### src/rtl/vga_fb_sequencer.sv
// Write-port sequencer for the 80x60 framebuffer: CPU pixel writes take priority over a rectangle-fill engine.
// Define VGA_FB_SEQ_AUTOCLEAR_EN to clear the whole framebuffer to 8'h00 after every reset.
module vga_fb_sequencer #(
  parameter int H_PIX = 80,
  parameter int V_PIX = 60
) (
  input  logic        clk_i,
  input  logic        rst_n_i,
  input  logic        cpu_we_i,
  input  logic [12:0] cpu_wa_i,
  input  logic [7:0]  cpu_wd_i,
  input  logic        fill_start_i,
  input  logic [6:0]  fill_x0_i,
  input  logic [6:0]  fill_x1_i,
  input  logic [5:0]  fill_y0_i,
  input  logic [5:0]  fill_y1_i,
  input  logic [7:0]  fill_color_i,
  input  logic        fill_abort_i,
  output logic [12:0] fb_wa_o,
  output logic [7:0]  fb_wd_o,
  output logic        fb_we_o,
  output logic        busy_o,
  output logic        done_o,
  output logic        err_o
);

`ifdef VGA_FB_SEQ_AUTOCLEAR_EN
  typedef enum logic [1:0] {S_IDLE, S_FILL, S_CLEAR} state_e;
  localparam state_e     RST_STATE = S_CLEAR;
  localparam logic [6:0] X1_RST    = 7'(H_PIX - 1);
  localparam logic [5:0] Y1_RST    = 6'(V_PIX - 1);
`else
  typedef enum logic [1:0] {S_IDLE, S_FILL} state_e;
  localparam state_e     RST_STATE = S_IDLE;
  localparam logic [6:0] X1_RST    = 7'd0;
  localparam logic [5:0] Y1_RST    = 6'd0;
`endif

  localparam logic [7:0] H_LIM = 8'(H_PIX);
  localparam logic [6:0] V_LIM = 7'(V_PIX);

  state_e      state_q, state_d;
  logic [6:0]  x0_q, x0_d, x1_q, x1_d, cx_q, cx_d;
  logic [5:0]  y0_q, y0_d, y1_q, y1_d, cy_q, cy_d;
  logic [7:0]  color_q, color_d;
  logic [12:0] shadow_q, shadow_d;
  logic [12:0] fb_wa_q, fb_wa_d;
  logic [7:0]  fb_wd_q, fb_wd_d;
  logic        fb_we_q, fb_we_d;
  logic        busy_q, busy_d;
  logic        done_q, done_d;
  logic        err_q, err_d;

  logic        req_bad;
  logic        last_px;
  logic        row_end;
  logic [6:0]  cx_nxt;
  logic [5:0]  cy_nxt;

  assign req_bad = (fill_x0_i > fill_x1_i) || (fill_y0_i > fill_y1_i) ||
                   ({1'b0, fill_x1_i} >= H_LIM) || ({1'b0, fill_y1_i} >= V_LIM);

  assign row_end = (cx_q == x1_q);
  assign last_px = row_end && (cy_q == y1_q);
  assign cx_nxt  = row_end ? x0_q : cx_q + 7'd1;
  assign cy_nxt  = row_end ? cy_q + 6'd1 : cy_q;

  always_ff @(posedge clk_i or negedge rst_n_i) begin
    if (!rst_n_i) begin
      state_q  <= RST_STATE;
      x0_q     <= 7'd0;
      x1_q     <= X1_RST;
      y0_q     <= 6'd0;
      y1_q     <= Y1_RST;
      cx_q     <= 7'd0;
      cy_q     <= 6'd0;
      color_q  <= 8'd0;
      shadow_q <= 13'd0;
      fb_wa_q  <= 13'd0;
      fb_wd_q  <= 8'd0;
      fb_we_q  <= 1'b0;
      busy_q   <= 1'b0;
      done_q   <= 1'b0;
      err_q    <= 1'b0;
    end else begin
      state_q  <= state_d;
      x0_q     <= x0_d;
      x1_q     <= x1_d;
      y0_q     <= y0_d;
      y1_q     <= y1_d;
      cx_q     <= cx_d;
      cy_q     <= cy_d;
      color_q  <= color_d;
      shadow_q <= shadow_d;
      fb_wa_q  <= fb_wa_d;
      fb_wd_q  <= fb_wd_d;
      fb_we_q  <= fb_we_d;
      busy_q   <= busy_d;
      done_q   <= done_d;
      err_q    <= err_d;
    end
  end

  always_comb begin
    state_d  = state_q;
    x0_d     = x0_q;
    x1_d     = x1_q;
    y0_d     = y0_q;
    y1_d     = y1_q;
    cx_d     = cx_q;
    cy_d     = cy_q;
    color_d  = color_q;
    shadow_d = shadow_q;
    fb_wa_d  = fb_wa_q;
    fb_wd_d  = fb_wd_q;
    fb_we_d  = 1'b0;
    done_d   = 1'b0;
    err_d    = 1'b0;

    case (state_q)
      S_IDLE: begin
        // Park the address on the last CPU pixel so readback sees it.
        fb_wa_d = shadow_q;
        if (fill_start_i) begin
          if (req_bad) begin
            err_d = 1'b1;
          end else begin
            x0_d    = fill_x0_i;
            x1_d    = fill_x1_i;
            y0_d    = fill_y0_i;
            y1_d    = fill_y1_i;
            color_d = fill_color_i;
            cx_d    = fill_x0_i;
            cy_d    = fill_y0_i;
            state_d = S_FILL;
          end
        end
      end
      S_FILL: begin
        if (fill_abort_i) begin
          state_d = S_IDLE;
          done_d  = 1'b1;
        end else if (!cpu_we_i) begin
          fb_we_d = 1'b1;
          fb_wa_d = {cy_q, cx_q};
          fb_wd_d = color_q;
          cx_d    = cx_nxt;
          cy_d    = cy_nxt;
          if (last_px) begin
            state_d = S_IDLE;
            done_d  = 1'b1;
          end
        end
      end
`ifdef VGA_FB_SEQ_AUTOCLEAR_EN
      S_CLEAR: begin
        if (!cpu_we_i) begin
          fb_we_d = 1'b1;
          fb_wa_d = {cy_q, cx_q};
          fb_wd_d = 8'h00;
          cx_d    = cx_nxt;
          cy_d    = cy_nxt;
          if (last_px) state_d = S_IDLE;
        end
      end
`endif
      default: state_d = S_IDLE;
    endcase

    // CPU write overrides whatever the engine chose; its cursor already held above.
    if (cpu_we_i) begin
      fb_we_d  = 1'b1;
      fb_wa_d  = cpu_wa_i;
      fb_wd_d  = cpu_wd_i;
      shadow_d = cpu_wa_i;
    end

    busy_d = (state_d != S_IDLE);
  end

  assign fb_wa_o = fb_wa_q;
  assign fb_wd_o = fb_wd_q;
  assign fb_we_o = fb_we_q;
  assign busy_o  = busy_q;
  assign done_o  = done_q;
  assign err_o   = err_q;

endmodule

### config.mk
export PLATFORM = asap7
export DESIGN_NAME = vga_fb_sequencer
export DESIGN_NICKNAME = d
export VERILOG_FILES = /design/src/rtl/vga_fb_sequencer.sv
export SDC_FILE = /design/constraint.sdc
export NUM_CORES = 1
export LEC_CHECK = 0
export BUFFER_PORTS_ARGS = -buffer_cell BUFx4_ASAP7_75t_R
export CORE_MARGIN = 1.5
export CORE_UTILIZATION = 41
export CORNER = TC
export CTS_CLUSTER_SIZE = 16
export DETAILED_ROUTE_END_ITERATION = 8
export PLACE_DENSITY = 0.72
export SETUP_SLACK_MARGIN = 50.0
export SLEW_MARGIN = 20
export SYNTH_ARGS = -nofsm -noshare
export SYNTH_HDL_FRONTEND = slang
export SYNTH_SLANG_ARGS = --single-unit
### constraint.sdc
# times in ps, capacitances in fF
create_clock -name clk_i -period 400 [get_ports clk_i]
set_input_delay 20 -clock clk_i [delete_from_list [all_inputs] [get_ports clk_i]]
set_output_delay 20 -clock clk_i [all_outputs]
set_load 5 [all_outputs]
======== After elaboration in Yosys (flattened, before gate mapping) ========
Index checks and enable logic that the tools add are counted.
operators by class
  add/sub/neg operators ................... 2
  $lt $le $gt $ge ......................... 4
  equal/unequal tests ..................... 10
  multiplexer cells ....................... 34
  bitwise gates (word level) .............. 1
  reductions and logical operators ........ 14
operators with widths
  kind                 count
  $mux 7               5
  $mux 6               5
  $mux 13              2
  $pmux 13 s2          1
  $mux 8               3
  $pmux 7 s2           1
  $ne 2x2->1 const B   6
  $pmux 6 s2           1
  $mux 1               10
  $mux 2               5
  $add 7x1->7 const B  1
  $eq 7x7->1           1
  $ge 7x7->1 const B   1
  $gt 7x7->1           1
  $add 6x1->6 const B  1
  $eq 6x6->1           1
  $ge 6x6->1 const B   1
  $gt 6x6->1           1
  $reduce_and 6->1     1
  $reduce_bool 2->1    3
  $reduce_and 5->1     1
  $pmux 2 s2           1
  $reduce_and 2->1     2
  $logic_or 1x1->1     3
  other kinds (7)      7
word-level totals
  flip-flop bits (word level) ............. 81

======== Logic depth before layout (Yosys ltp) ========
Gate-level depths: netlist of run 1.
  depth after elaboration ................. 8
  gate-level depth with buffers ........... 9

======== Least setup slack after synthesis of run 1 ========
No wires, ideal clock.
  path kind ............................... reg2reg
  from .................................... register cx_q[5]
  to ...................................... register cy_q[4]
  library setup time ...................... 28.0 ps
  arrival ................................. 296.5 ps
  setup slack ............................. 75.5 ps
  stages on the path, launching flop included .. 9
  path buffers ............................ 1
  clock period less this slack ............ 324.5 ps
  path through ............................ DFFASRHQNx1 > XNOR2x2 > AND3x1 > NAND2x2 > BUFx3 > NOR2x1 > OR3x1 > OA211x2 > OAI21x1
between the ends
  word-level cells in the longest chain between the ends .. 3
RTL lines
  element                            RTL line  text
  from (decl)                        43        logic [6:0] x0_q, x0_d, x1_q, x1_d, cx_q, cx_d;
  from (signal assigned)             75        cx_q <= 7'd0;
  from (signal assigned)             91        cx_q <= cx_d;
  $eq 7x7->1                         63        assign row_end = (cx_q == x1_q);
  $ne 2x2->1 (no source line)        --
  $reduce_and 6->1 (no source line)  --
  to (signal assigned)               92        cy_q <= cy_d;
  to (decl)                          44        logic [5:0] y0_q, y0_d, y1_q, y1_d, cy_q, cy_d;
Every way passes these cells.
A chain may end at the register's enable or synchronous reset.

======== Final worst setup path of run 1 ========
  from .................................... register cx_q[4]
  to ...................................... register cx_q[0]
between the ends
  word-level cells in the longest chain between the ends .. 5
RTL lines
  element     RTL line  text
  $eq 7x7->1  63
  $mux 7      65        assign cx_nxt = row_end ? x0_q : cx_q + 7'd1;
  $mux 7      143       end else if (!cpu_we_i) begin
  $mux 7      140       if (fill_abort_i) begin
  $pmux 7 s2  120       case (state_q)
Every way passes these cells. The select of a mux whose other input is x is not followed.

==> results.ini, run 1 <==
[worst_hold_path]
holdCritPathClass=input pin to flip-flop

[global_routing]
track_usage=0.07331
grt_pass1_wl_um=2358
grt_overflow_total=0
grt_max_degree=80
grt_pass1_vias=4873

[floorplanning]
start_util=0.4200
ios=85
die-height_um=15.71
row_count=46
die_w_um=15.71
die-area_um2=246.7
core_area_um2=157.6

[power_and_ir_drop]
vdd_ir_drop_max_mv=2.547
leakage_nw=60.47
p_total_w=0.0008614
powerDensity_nw_per_um2=9760

[clocking]
htree_levels=3
clk_latency_ps=66
post_cts.repair.setup_buffers=0
numCtsBuffers=9
clk_path_buf_depth=2
root_buffer=BUFx4
cts_tree=done
cts_sinks=79
path_clk_slew_ps=27

[timing]
setup_ws_ps=62.43
setup_tns_ps=0
timing.hold.ws_ps=2.032
setup_viol=0
period_share=0.8439
worst_pin_slew_ps=214.6
drv_slew=0
min_period_ps=337.6
slew_headroom=0.3294
grt_setup_unrepaired=no
fmax_mhz=2962
hold_violations=0
fin_skew_ps=4.647

[critical_path]
crit_required_ps=445
cp_max_fo=18
crit_arrival_ps=383
start_kind=flip-flop
cp-end-kind=flip-flop
critical_path_class=flip-flop to flip-flop

[logic_synthesis]
synth_comb_area_leader=compound AO/OA/AOI/OAI gates
yosys.area.top_type_share=0.4524
synth_seq_cells=79
synthTopCellsByArea=DFFASRHQNx1, NAND2x1, OA21x2, OAI21x1, INVx1
synth_fa_ha_area_frac=0.003965
synth_xor_area_frac=0.05330
synth_area_um2=66.19
synth-async-reset-ratio=1.000
synthMostInstantiatedCell=DFFASRHQNx1
yosysUniqueCellTypes=36
synth_ff_type=DFFASRHQNx1
yosys.area.top_type=DFFASRHQNx1
synth_common_cells=DFFASRHQNx1, INVx1, NAND2x1
synth_simple_gate_area_frac=0.1694
synth-compound-area-share=0.2570
yosysSeqAreaShare=0.4524
yosysWarnings=1
syn-instance-count=449
postSynthAreaPerCell_um2=0.1474

[place]
place.gp.congestion=0.6143
dp_hpwl_um=1056
io_buffers=84
dp_cells=684
dpl_worst_slack_ps=67.41

[final_layout]
drive_above_1_share=0.4298
n_fill_cell=802
nets=761
num_antenna_cells=0
final_cells=797
area_delta_synth_final_pct=33.33

[detailed_routing]
vias=5179
drtPass1Iterations=5
antenna_left=0
wl_um=1460
drt_first_iter_violations=154
drc=0
routedWlPerCell_um=1.832
viasPerCell=6.498

[flow_run]
drv_cap=0

[run_status]
status=finished, final reports clean

[layout make-up]
type	count	area [µm²]	area share
Clock buffer	10	1.123	0.01272
Tap cell	92	2.683	0.03040
Multi-Input combinational cell	292	32.02	0.3628
Sequential cell	79	29.95	0.3393
Inverter	52	2.274	0.02577
Tie cell	79	3.455	0.03915
Clock inverter	5	0.5103	0.005782
Timing Repair Buffer	188	16.24	0.1840
[path summary, 6_finish.rpt]
path | start | end | slack [ps] | cells after the start
worst max register to register | cx_q[4] | cx_q[0] | 62 | 7
min in group asynchronous | rst_n_i | x1_q[0] | 15 | 3
worst min-delay path | cpu_wa_i[3] | shadow_q[3] | 2 | 4
worst max-delay path | cx_q[4] | cx_q[0] | 62 | 7
worst min register to register | shadow_q[11] | shadow_q[11] | 56 | 1
max in group asynchronous | rst_n_i | shadow_q[5] | 329 | 3
[cell families after synthesis]
kind of cell,count (synthesis)
fa+ha+maj,2
flops,79
xor+xnor,22
compound gates,146
simple gates,122
other cells,1
buf+inv,77
[state kept, by name (all words and copies together) (netlist names)]
name and cells:
done_o 1, x1_q 7, fb_wd_o 8, shadow_q 13, x0_q 7, y1_q 6, color_q 8, fb_wa_o 13
cy_q 6, cx_q 7, fb_we_o 1, state_q 1, err_o 1
[layer usage]
metal,part of all wire,wire length (µm),global-route usage
M4,0.098,143,0.01868
M6,0,0,0
M2,0.40,585,0.1809
M5,0.041,60,0.02695
M7,0,0,0
M3,0.46,670,0.1331
[critical path, stage by stage, from the launching register on]
cell,delay (ps)
DFFASRHQNx1,87
XNOR2x2,38
AND4x2,47
NAND2x2,37
AND2x2,34
OR3x1,32
OA21x2,27
OAI22x1,14
[cells in the final DEF (no fill, tap or decap), types with 2 or more instances in the layout]
master,synthesis,layout
XNOR2x2,13,13
OA211x2,19,19
MAJx2,2,2
AOI22x1,12,12
INVx1,52,52
NOR2x1,13,13
AND2x2,14,14
TIEHIx1,1,79
OAI21x1,20,20
OR2x2,3,3
DFFASRHQNx1,79,79
AND3x1,8,8
INVx4,0,2
BUFx4,0,93
AO221x1,14,14
OR3x1,17,17
NOR3x1,2,2
OR4x1,4,4
NAND3x1,2,2
BUFx2,19,98
OR5x1,2,2
XOR2x2,9,9
AO21x1,25,25
OA21x2,35,35
OAI22x1,3,3
AOI21x1,11,11
BUFx3,6,6
NAND2x1,52,52
INVx6,0,2
AND4x1,3,3
[metrics by stage]
stage          utilization  instance area, µm²
3_3_place_gp        0.5043               79.48
5_1_grt             0.5599               88.25
2_1_floorplan            -               69.60
4_1_cts             0.5581               87.96
6_report            0.5599               88.25
3_5_place_dp        0.5043               79.48
[what timing repair did]
action,CTS,global route
hold buffers,94,4
endpoints found under the setup margin,0,0
resized for setup,0,0
endpoints found under the hold margin,142,4
[power by group]
group	total [W]	internal, W	switching [W]	leakage, nW
combinational	0.000344	0.000201	0.000143	44.2
sequential	0.000370	0.000297	0.0000732	14.2
clock	0.000147	0.0000585	0.0000884	2.02
Power figures use the tool's default switching activity.
==> inputs of run 2 (changes only) <==
--- a/config.mk
+++ b/config.mk
@@ -11,7 +11,7 @@
 export CORNER = TC
 export CTS_CLUSTER_SIZE = 16
 export DETAILED_ROUTE_END_ITERATION = 8
-export PLACE_DENSITY = 0.72
+export PLACE_DENSITY = 0.74
 export SETUP_SLACK_MARGIN = 50.0
 export SLEW_MARGIN = 20
 export SYNTH_ARGS = -nofsm -noshare
==> constraint.sdc (replaced) <==
# times in ps, capacitances in fF
create_clock -name clk_i -period 280 [get_ports clk_i]
set_input_delay 14 -clock clk_i [delete_from_list [all_inputs] [get_ports clk_i]]
set_output_delay 14 -clock clk_i [all_outputs]
set_load 5 [all_outputs]
==> run 2 against run 1 <==
  * The run now ends with negative setup slack unresolved
  * Clock power is 44% higher
  * Clock skew is 0.72 ps higher
  * Clock-buffer cell count is 4 higher
  * Core utilization is 6.8 points higher
  * Critical path depth stayed put
  * Sequential power is 40% higher
  * Combinational power is 90% higher
  * Via count is 8.6% higher
  * Design area is 12% higher
  * Worst setup slack worse by 76 ps
  * Hold slack better by 0.66 ps
  * Critical endpoint is now cx_q[6]
  * Largest power group is now combinational cells
  * Highest routed layer unchanged
==> results.ini, run 2 (same netlist as run 1, synthesis figures left out) <==
[run_status]
status=complete, but fails checks  ; was finished, final reports clean
violations=negative setup slack

[critical_path]
start_kind=flip-flop  ; unchanged
cp-end-kind=flip-flop  ; unchanged
rr_startpoint=cx_q[0]  ; was cx_q[4]
r2r_slack_ps=-14  ; was 62 ps
worstReg2RegEnd=cx_q[6]  ; was cx_q[0]
rr_worst_depth=7  ; unchanged
critical_path_class=flip-flop to flip-flop  ; unchanged
crit_arrival_ps=341  ; was 383 ps
cp_max_fo=4  ; was 18
crit_required_ps=327  ; was 445 ps

[clocking]
clk_path_buf_depth=2  ; unchanged
numCtsBuffers=9  ; unchanged
path_clk_slew_ps=23  ; was 27 ps
root_buffer=BUFx4  ; unchanged
cts_tree=done  ; unchanged
cts_sinks=79  ; unchanged
htree_levels=3  ; unchanged
clk_latency_ps=64  ; was 66 ps

[timing]
worst_pin_slew_ps=217.9  ; was 214.6 ps
setup_viol=9  ; was 0
fmax_mhz=3401  ; was 2962 MHz
slew_headroom=0.3191  ; was 0.3294
grt_setup_unrepaired=yes  ; was no
min_period_ps=294.0  ; was 337.6 ps
timing.hold.ws_ps=2.692  ; was 2.032 ps
period_share=1.050  ; was 0.8439
drv_slew=0  ; unchanged
setup_ws_ps=-13.99  ; was 62.43 ps
fin_skew_ps=5.371  ; was 4.647 ps
hold_violations=0  ; unchanged

[floorplanning]
die_w_um=15.71  ; unchanged
ios=85  ; unchanged
die-area_um2=246.7  ; unchanged
die-height_um=15.71  ; unchanged
core_area_um2=157.6  ; unchanged
start_util=0.4200  ; unchanged
row_count=46  ; unchanged

[global_routing]
track_usage=0.08217  ; was 0.07331
grt_max_degree=80  ; unchanged
grt_pass1_wl_um=2640  ; was 2358 µm
grt_pass1_vias=5326  ; was 4873
grt_overflow_total=0  ; unchanged

[place]
dp_hpwl_um=1126  ; was 1056 µm
dpl_worst_slack_ps=-14.38  ; was 67.41 ps
place.gp.congestion=0.5882  ; was 0.6143
io_buffers=84  ; unchanged
placed_area_um2=83.28  ; was 79.48 µm²

[power_and_ir_drop]
vdd_ir_drop_max_mv=3.590  ; was 2.547 mV
powerDensity_nw_per_um2=13980  ; was 9760 nW/µm²
leakage_nw=80.47  ; was 60.47 nW

[final_layout]
multi_input_area_um2=33.80  ; was 32.02 µm²
nets=838  ; was 761
layout_common_cells=BUFx2, BUFx4, DFFASRHQNx1, TIEHIx1, BUFx3  ; was BUFx2, BUFx4, DFFASRHQNx1, TIEHIx1
area_delta_synth_final_pct=49.41  ; was 33.33%
n_fill_cell=766  ; was 802
seqCellArea_um2=29.95  ; unchanged
final_area_um2=98.90  ; was 88.25 µm²
drive_above_1_share=0.5186  ; was 0.4298
num_antenna_cells=0  ; unchanged
final_common_cell=BUFx2  ; unchanged

[detailed_routing]
viasPerCell=6.441  ; was 6.498
drc=0  ; unchanged
wl_um=1650  ; was 1460 µm
antenna_left=0  ; unchanged
vias=5623  ; was 5179
routedWlPerCell_um=1.890  ; was 1.832 µm
drt_first_iter_violations=104  ; was 154
drtPass1Iterations=4  ; was 5

[flow_run]
drv_cap=0  ; unchanged

[worst_hold_path]
holdPathStages=3  ; was 4
holdCritPathClass=input pin to flip-flop  ; unchanged
min-delay-start=fill_x0_i[1]  ; was cpu_wa_i[3]
min_to=cx_q[1]  ; was shadow_q[3]

[run 2: changes by cell type in the layout (fill, tap and decap cells not counted), moves of 2 or more]
cell	before	now
AND2x2	14	10
AND2x4	0	4
BUFx12f	0	6
BUFx2	98	103
BUFx3	6	55
BUFx6f	0	18
BUFx8	0	2
INVx4	2	0
NAND2x1	52	30
NAND2x2	1	23
NOR2x1	13	11
NOR2x2	0	2
[run 2: layout make-up]
class                           instances  share of cell area
Tie cell                               79             0.03494
Timing Repair Buffer                  264              0.2533
Multi-Input combinational cell        293              0.3417
Sequential cell                        79              0.3028
Clock buffer                           14             0.01636
Tap cell                               92             0.02713
Inverter                               52             0.02374
[run 2: what timing repair did]
action                                  4_1_cts  5_1_grt
resized for setup                            61       20
setup buffers                                17        7
hold buffers                                 97        4
endpoints found under the setup margin       64       61
pin swaps                                    21        5
cloned                                        9        1
hold endpoints to repair                    144        5
[run 2: through the flow]
step | setup TNS (ps) | std cells | util | total power, W
4_1_cts | -67.57 | 861 | 0.6154 | 0.001355
3_3_place_gp | -88.82 | 724 | 0.5284 | 0.001068
3_5_place_dp | -187.4 | 724 | 0.5284 | 0.001075
5_1_grt | -197.2 | 873 | 0.6275 | 0.001425
6_report | -74.42 | 873 | 0.6275 | 0.001383
2_1_floorplan | -196.3 | 527 | - | 0.0009129
[run 2: layer usage]
metal / track usage / wire length [µm]
M2: 0.1895 / 624
M3: 0.1637 / 810
M4: 0.01788 / 149
M5: 0.02860 / 66
M6: 0 / 0
M7: 0 / 0
[run 2: power by group]
group,internal [W],leakage (nW),total (W),switching (W)
combinational,0.000388,64.2,0.000655,0.000267
clock,0.000103,2.00,0.000211,0.000108
sequential,0.000425,14.2,0.000517,0.0000916
total,0.000917,80.5,0.00138,0.000466
[run 2: worst max path at each step]
stage,start,to,slack (ps),cells after the start
2_1_floorplan,cx_q[0],cx_q[6],-30,7
3_3_place_gp,cx_q[0],cx_q[6],-10,7
3_5_place_dp,cx_q[1],cy_q[1],-14,7
4_1_cts,cx_q[0],cx_q[6],-13,7
5_1_grt,cx_q[3],cx_q[6],-19,7
6_report,cx_q[0],cx_q[6],-14,7
[run 2: worst max-delay path, stage by stage, from the launching register on]
cell         delay, ps
DFFASRHQNx1         74
OR4x1               48
OR3x1               35
XOR2x2              36
NAND2x1              8
OA211x2             34
AO221x1             35
OAI21x1              9
==> inputs of run 3 (changes only) <==
--- a/config.mk
+++ b/config.mk
@@ -13,6 +13,7 @@
 export DETAILED_ROUTE_END_ITERATION = 8
 export PLACE_DENSITY = 0.74
 export SETUP_SLACK_MARGIN = 50.0
+export SKIP_LAST_GASP = 1
 export SLEW_MARGIN = 20
 export SYNTH_ARGS = -nofsm -noshare
 export SYNTH_HDL_FRONTEND = slang
==> run 3 against run 2 <==
  * The run still ends with negative setup slack unresolved
  * Die area unchanged
  * Hold slack better by 0.13 ps
  * Largest power group unchanged
  * Flip-flop and latch count unchanged
  * Routed wire length down 0.24%
  * Critical path depth unchanged
  * Sequential power about the same
  * Non-clock buffer count unchanged
  * Core utilization unchanged
  * Critical path type unchanged
  * Design area unchanged
  * Via count down 0.50%
  * First-iteration DRC count up 32%
  * Highest routed layer unchanged
==> results.ini, run 3 (same netlist as run 1, synthesis figures left out) <==
[clocking]
clk_path_buf_depth=2  ; unchanged
root_buffer=BUFx4  ; unchanged
htree_levels=3  ; unchanged
path_clk_slew_ps=23  ; about the same
cts_tree=done  ; unchanged
clk_latency_ps=64  ; about the same
numCtsBuffers=9  ; unchanged
cts_sinks=79  ; unchanged

[detailed_routing]
vias=5595  ; was 5623
viasPerCell=6.409  ; was 6.441
drtPass1Iterations=4  ; unchanged
drt_first_iter_violations=137  ; was 104
antenna_left=0  ; unchanged
drc=0  ; unchanged
wl_um=1646  ; was 1650 µm
routedWlPerCell_um=1.885  ; was 1.890 µm

[timing]
drv_slew=0  ; unchanged
setup_ws_ps=-14.02  ; was -13.99 ps
setup_viol=9  ; unchanged
hold_violations=0  ; unchanged
grt_setup_unrepaired=yes  ; unchanged
fmax_mhz=3401  ; about the same
fin_skew_ps=5.159  ; was 5.371 ps
worst_pin_slew_ps=218.8  ; was 217.9 ps
min_period_ps=294.0  ; about the same
period_share=1.050  ; about the same
slew_headroom=0.3162  ; was 0.3191

[floorplanning]
core_area_um2=157.6  ; unchanged
die-area_um2=246.7  ; unchanged
die_w_um=15.71  ; unchanged
die-height_um=15.71  ; unchanged
ios=85  ; unchanged
row_count=46  ; unchanged
start_util=0.4200  ; unchanged

[global_routing]
grt_max_degree=80  ; unchanged
track_usage=0.08217  ; unchanged
grt_overflow_total=0  ; unchanged
grt_pass1_vias=5324  ; was 5326
grt_pass1_wl_um=2640  ; unchanged

[worst_hold_path]
holdPathStages=3  ; unchanged
holdCritPathClass=input pin to flip-flop  ; unchanged
min-delay-start=fill_x0_i[1]  ; unchanged
min_to=cx_q[1]  ; unchanged

[critical_path]
cp_max_fo=4  ; unchanged
crit_arrival_ps=341  ; about the same
start_kind=flip-flop  ; unchanged
r2r_slack_ps=-14  ; about the same
worstReg2RegEnd=cx_q[6]  ; unchanged
crit_buf_inv=0  ; unchanged
rr_worst_depth=7  ; unchanged
crit_required_ps=327  ; about the same
critical_path_class=flip-flop to flip-flop  ; unchanged
path_cells=OR4x1 > OR3x1 > XOR2x2 > NAND2x1 > OA211x2 > AO221x1 > OAI21x1  ; unchanged
rr_startpoint=cx_q[0]  ; unchanged
crit_family=simple AND/OR/NAND/NOR gates  ; unchanged
cp-end-kind=flip-flop  ; unchanged
crit_path_top_delay_cell=DFFASRHQNx1  ; unchanged
crit_cells=7  ; unchanged
slowest_delay_ps=74  ; about the same

[final_layout]
fin_util=0.6275  ; unchanged
seqCellArea_um2=29.95  ; unchanged
multi_input_area_um2=33.80  ; unchanged
layout_common_cells=BUFx2, BUFx4, DFFASRHQNx1, TIEHIx1, BUFx3  ; unchanged
area_delta_synth_final_pct=49.41  ; unchanged
final_area_um2=98.90  ; unchanged
drive_above_1_share=0.5186  ; unchanged
n_fill_cell=768  ; was 766
num_antenna_cells=0  ; unchanged
final_cells=873  ; unchanged
final_common_cell=BUFx2  ; unchanged
nets=838  ; unchanged

[place]
dp_hpwl_um=1126  ; unchanged
placed_area_um2=83.28  ; unchanged
place.gp.congestion=0.5882  ; unchanged
dp_cells=724  ; unchanged
dpl_worst_slack_ps=-14.38  ; unchanged
io_buffers=84  ; unchanged

[power_and_ir_drop]
powerDensity_nw_per_um2=13960  ; was 13980 nW/µm²
leakage_nw=80.47  ; unchanged
vdd_ir_drop_max_mv=3.590  ; about the same
p_total_w=0.001381  ; was 0.001383 W

[run_status]
violations=negative setup slack  ; unchanged
status=complete, but fails checks  ; unchanged

[flow_run]
drv_cap=0  ; unchanged

## run 3: cell counts in the layout (fill, tap and decap cells not counted)
No cell type changed its count.
## run 3: per-stage QoR
| stage | hold slack, ps | setup TNS, ps |
|---|---|---|
| global placement | 44.72 | -88.82 |
| global route | 0.2704 | -197.2 |
| finish | 2.827 | -75.19 |
| detailed placement | 45.23 | -187.4 |
| CTS | 0.7647 | -67.57 |
| floorplan | -7.163 | -196.3 |
## run 3: metal layers
layer / GRT usage / wire [µm] / part of all wire
M5: 0.02860 / 64 / 0.039
M3: 0.1637 / 807 / 0.49
M6: 0 / 0 / 0
M4: 0.01788 / 160 / 0.097
M2: 0.1895 / 614 / 0.37
M7: 0 / 0 / 0
## run 3: cell type report
type | count | area share
flip-flops and latches | 79 | 0.3028
clock buffers | 14 | 0.01636
repair buffers | 264 | 0.2533
tie cells | 79 | 0.03494
multi-input cells | 293 | 0.3417
well taps | 92 | 0.02713
inverters | 52 | 0.02374
## run 3: tightest hold or removal path, cell delays in order
cell and delay (ps):
BUFx4 25, AO221x1 27, OA21x2 16
## run 3: repair_timing
action | in CTS | in global routing
setup endpoints to repair | 64 | 61
gates cloned | 9 | 1
setup buffers | 17 | 7
hold buffers | 97 | 4
hold endpoints to repair | 144 | 5
resized for setup | 61 | 20
pin swaps | 21 | 5
## run 3: power by group
group	leakage (nW)	internal (W)	switching (W)
combinational	64.2	0.000388	0.000266
sequential	14.2	0.000425	0.0000913
clock	2.00	0.000103	0.000107
## run 3: worst max-delay path by stage
| stage | from | endpoint | slack [ps] |
|---|---|---|---|
| final | cx_q[0] | cx_q[6] | -14 |
| after global routing | cx_q[3] | cx_q[6] | -19 |
| after CTS | cx_q[0] | cx_q[6] | -13 |
| after detailed placement | cx_q[1] | cy_q[1] | -14 |
| after global placement | cx_q[0] | cx_q[6] | -10 |
| after floorplan | cx_q[0] | cx_q[6] | -30 |
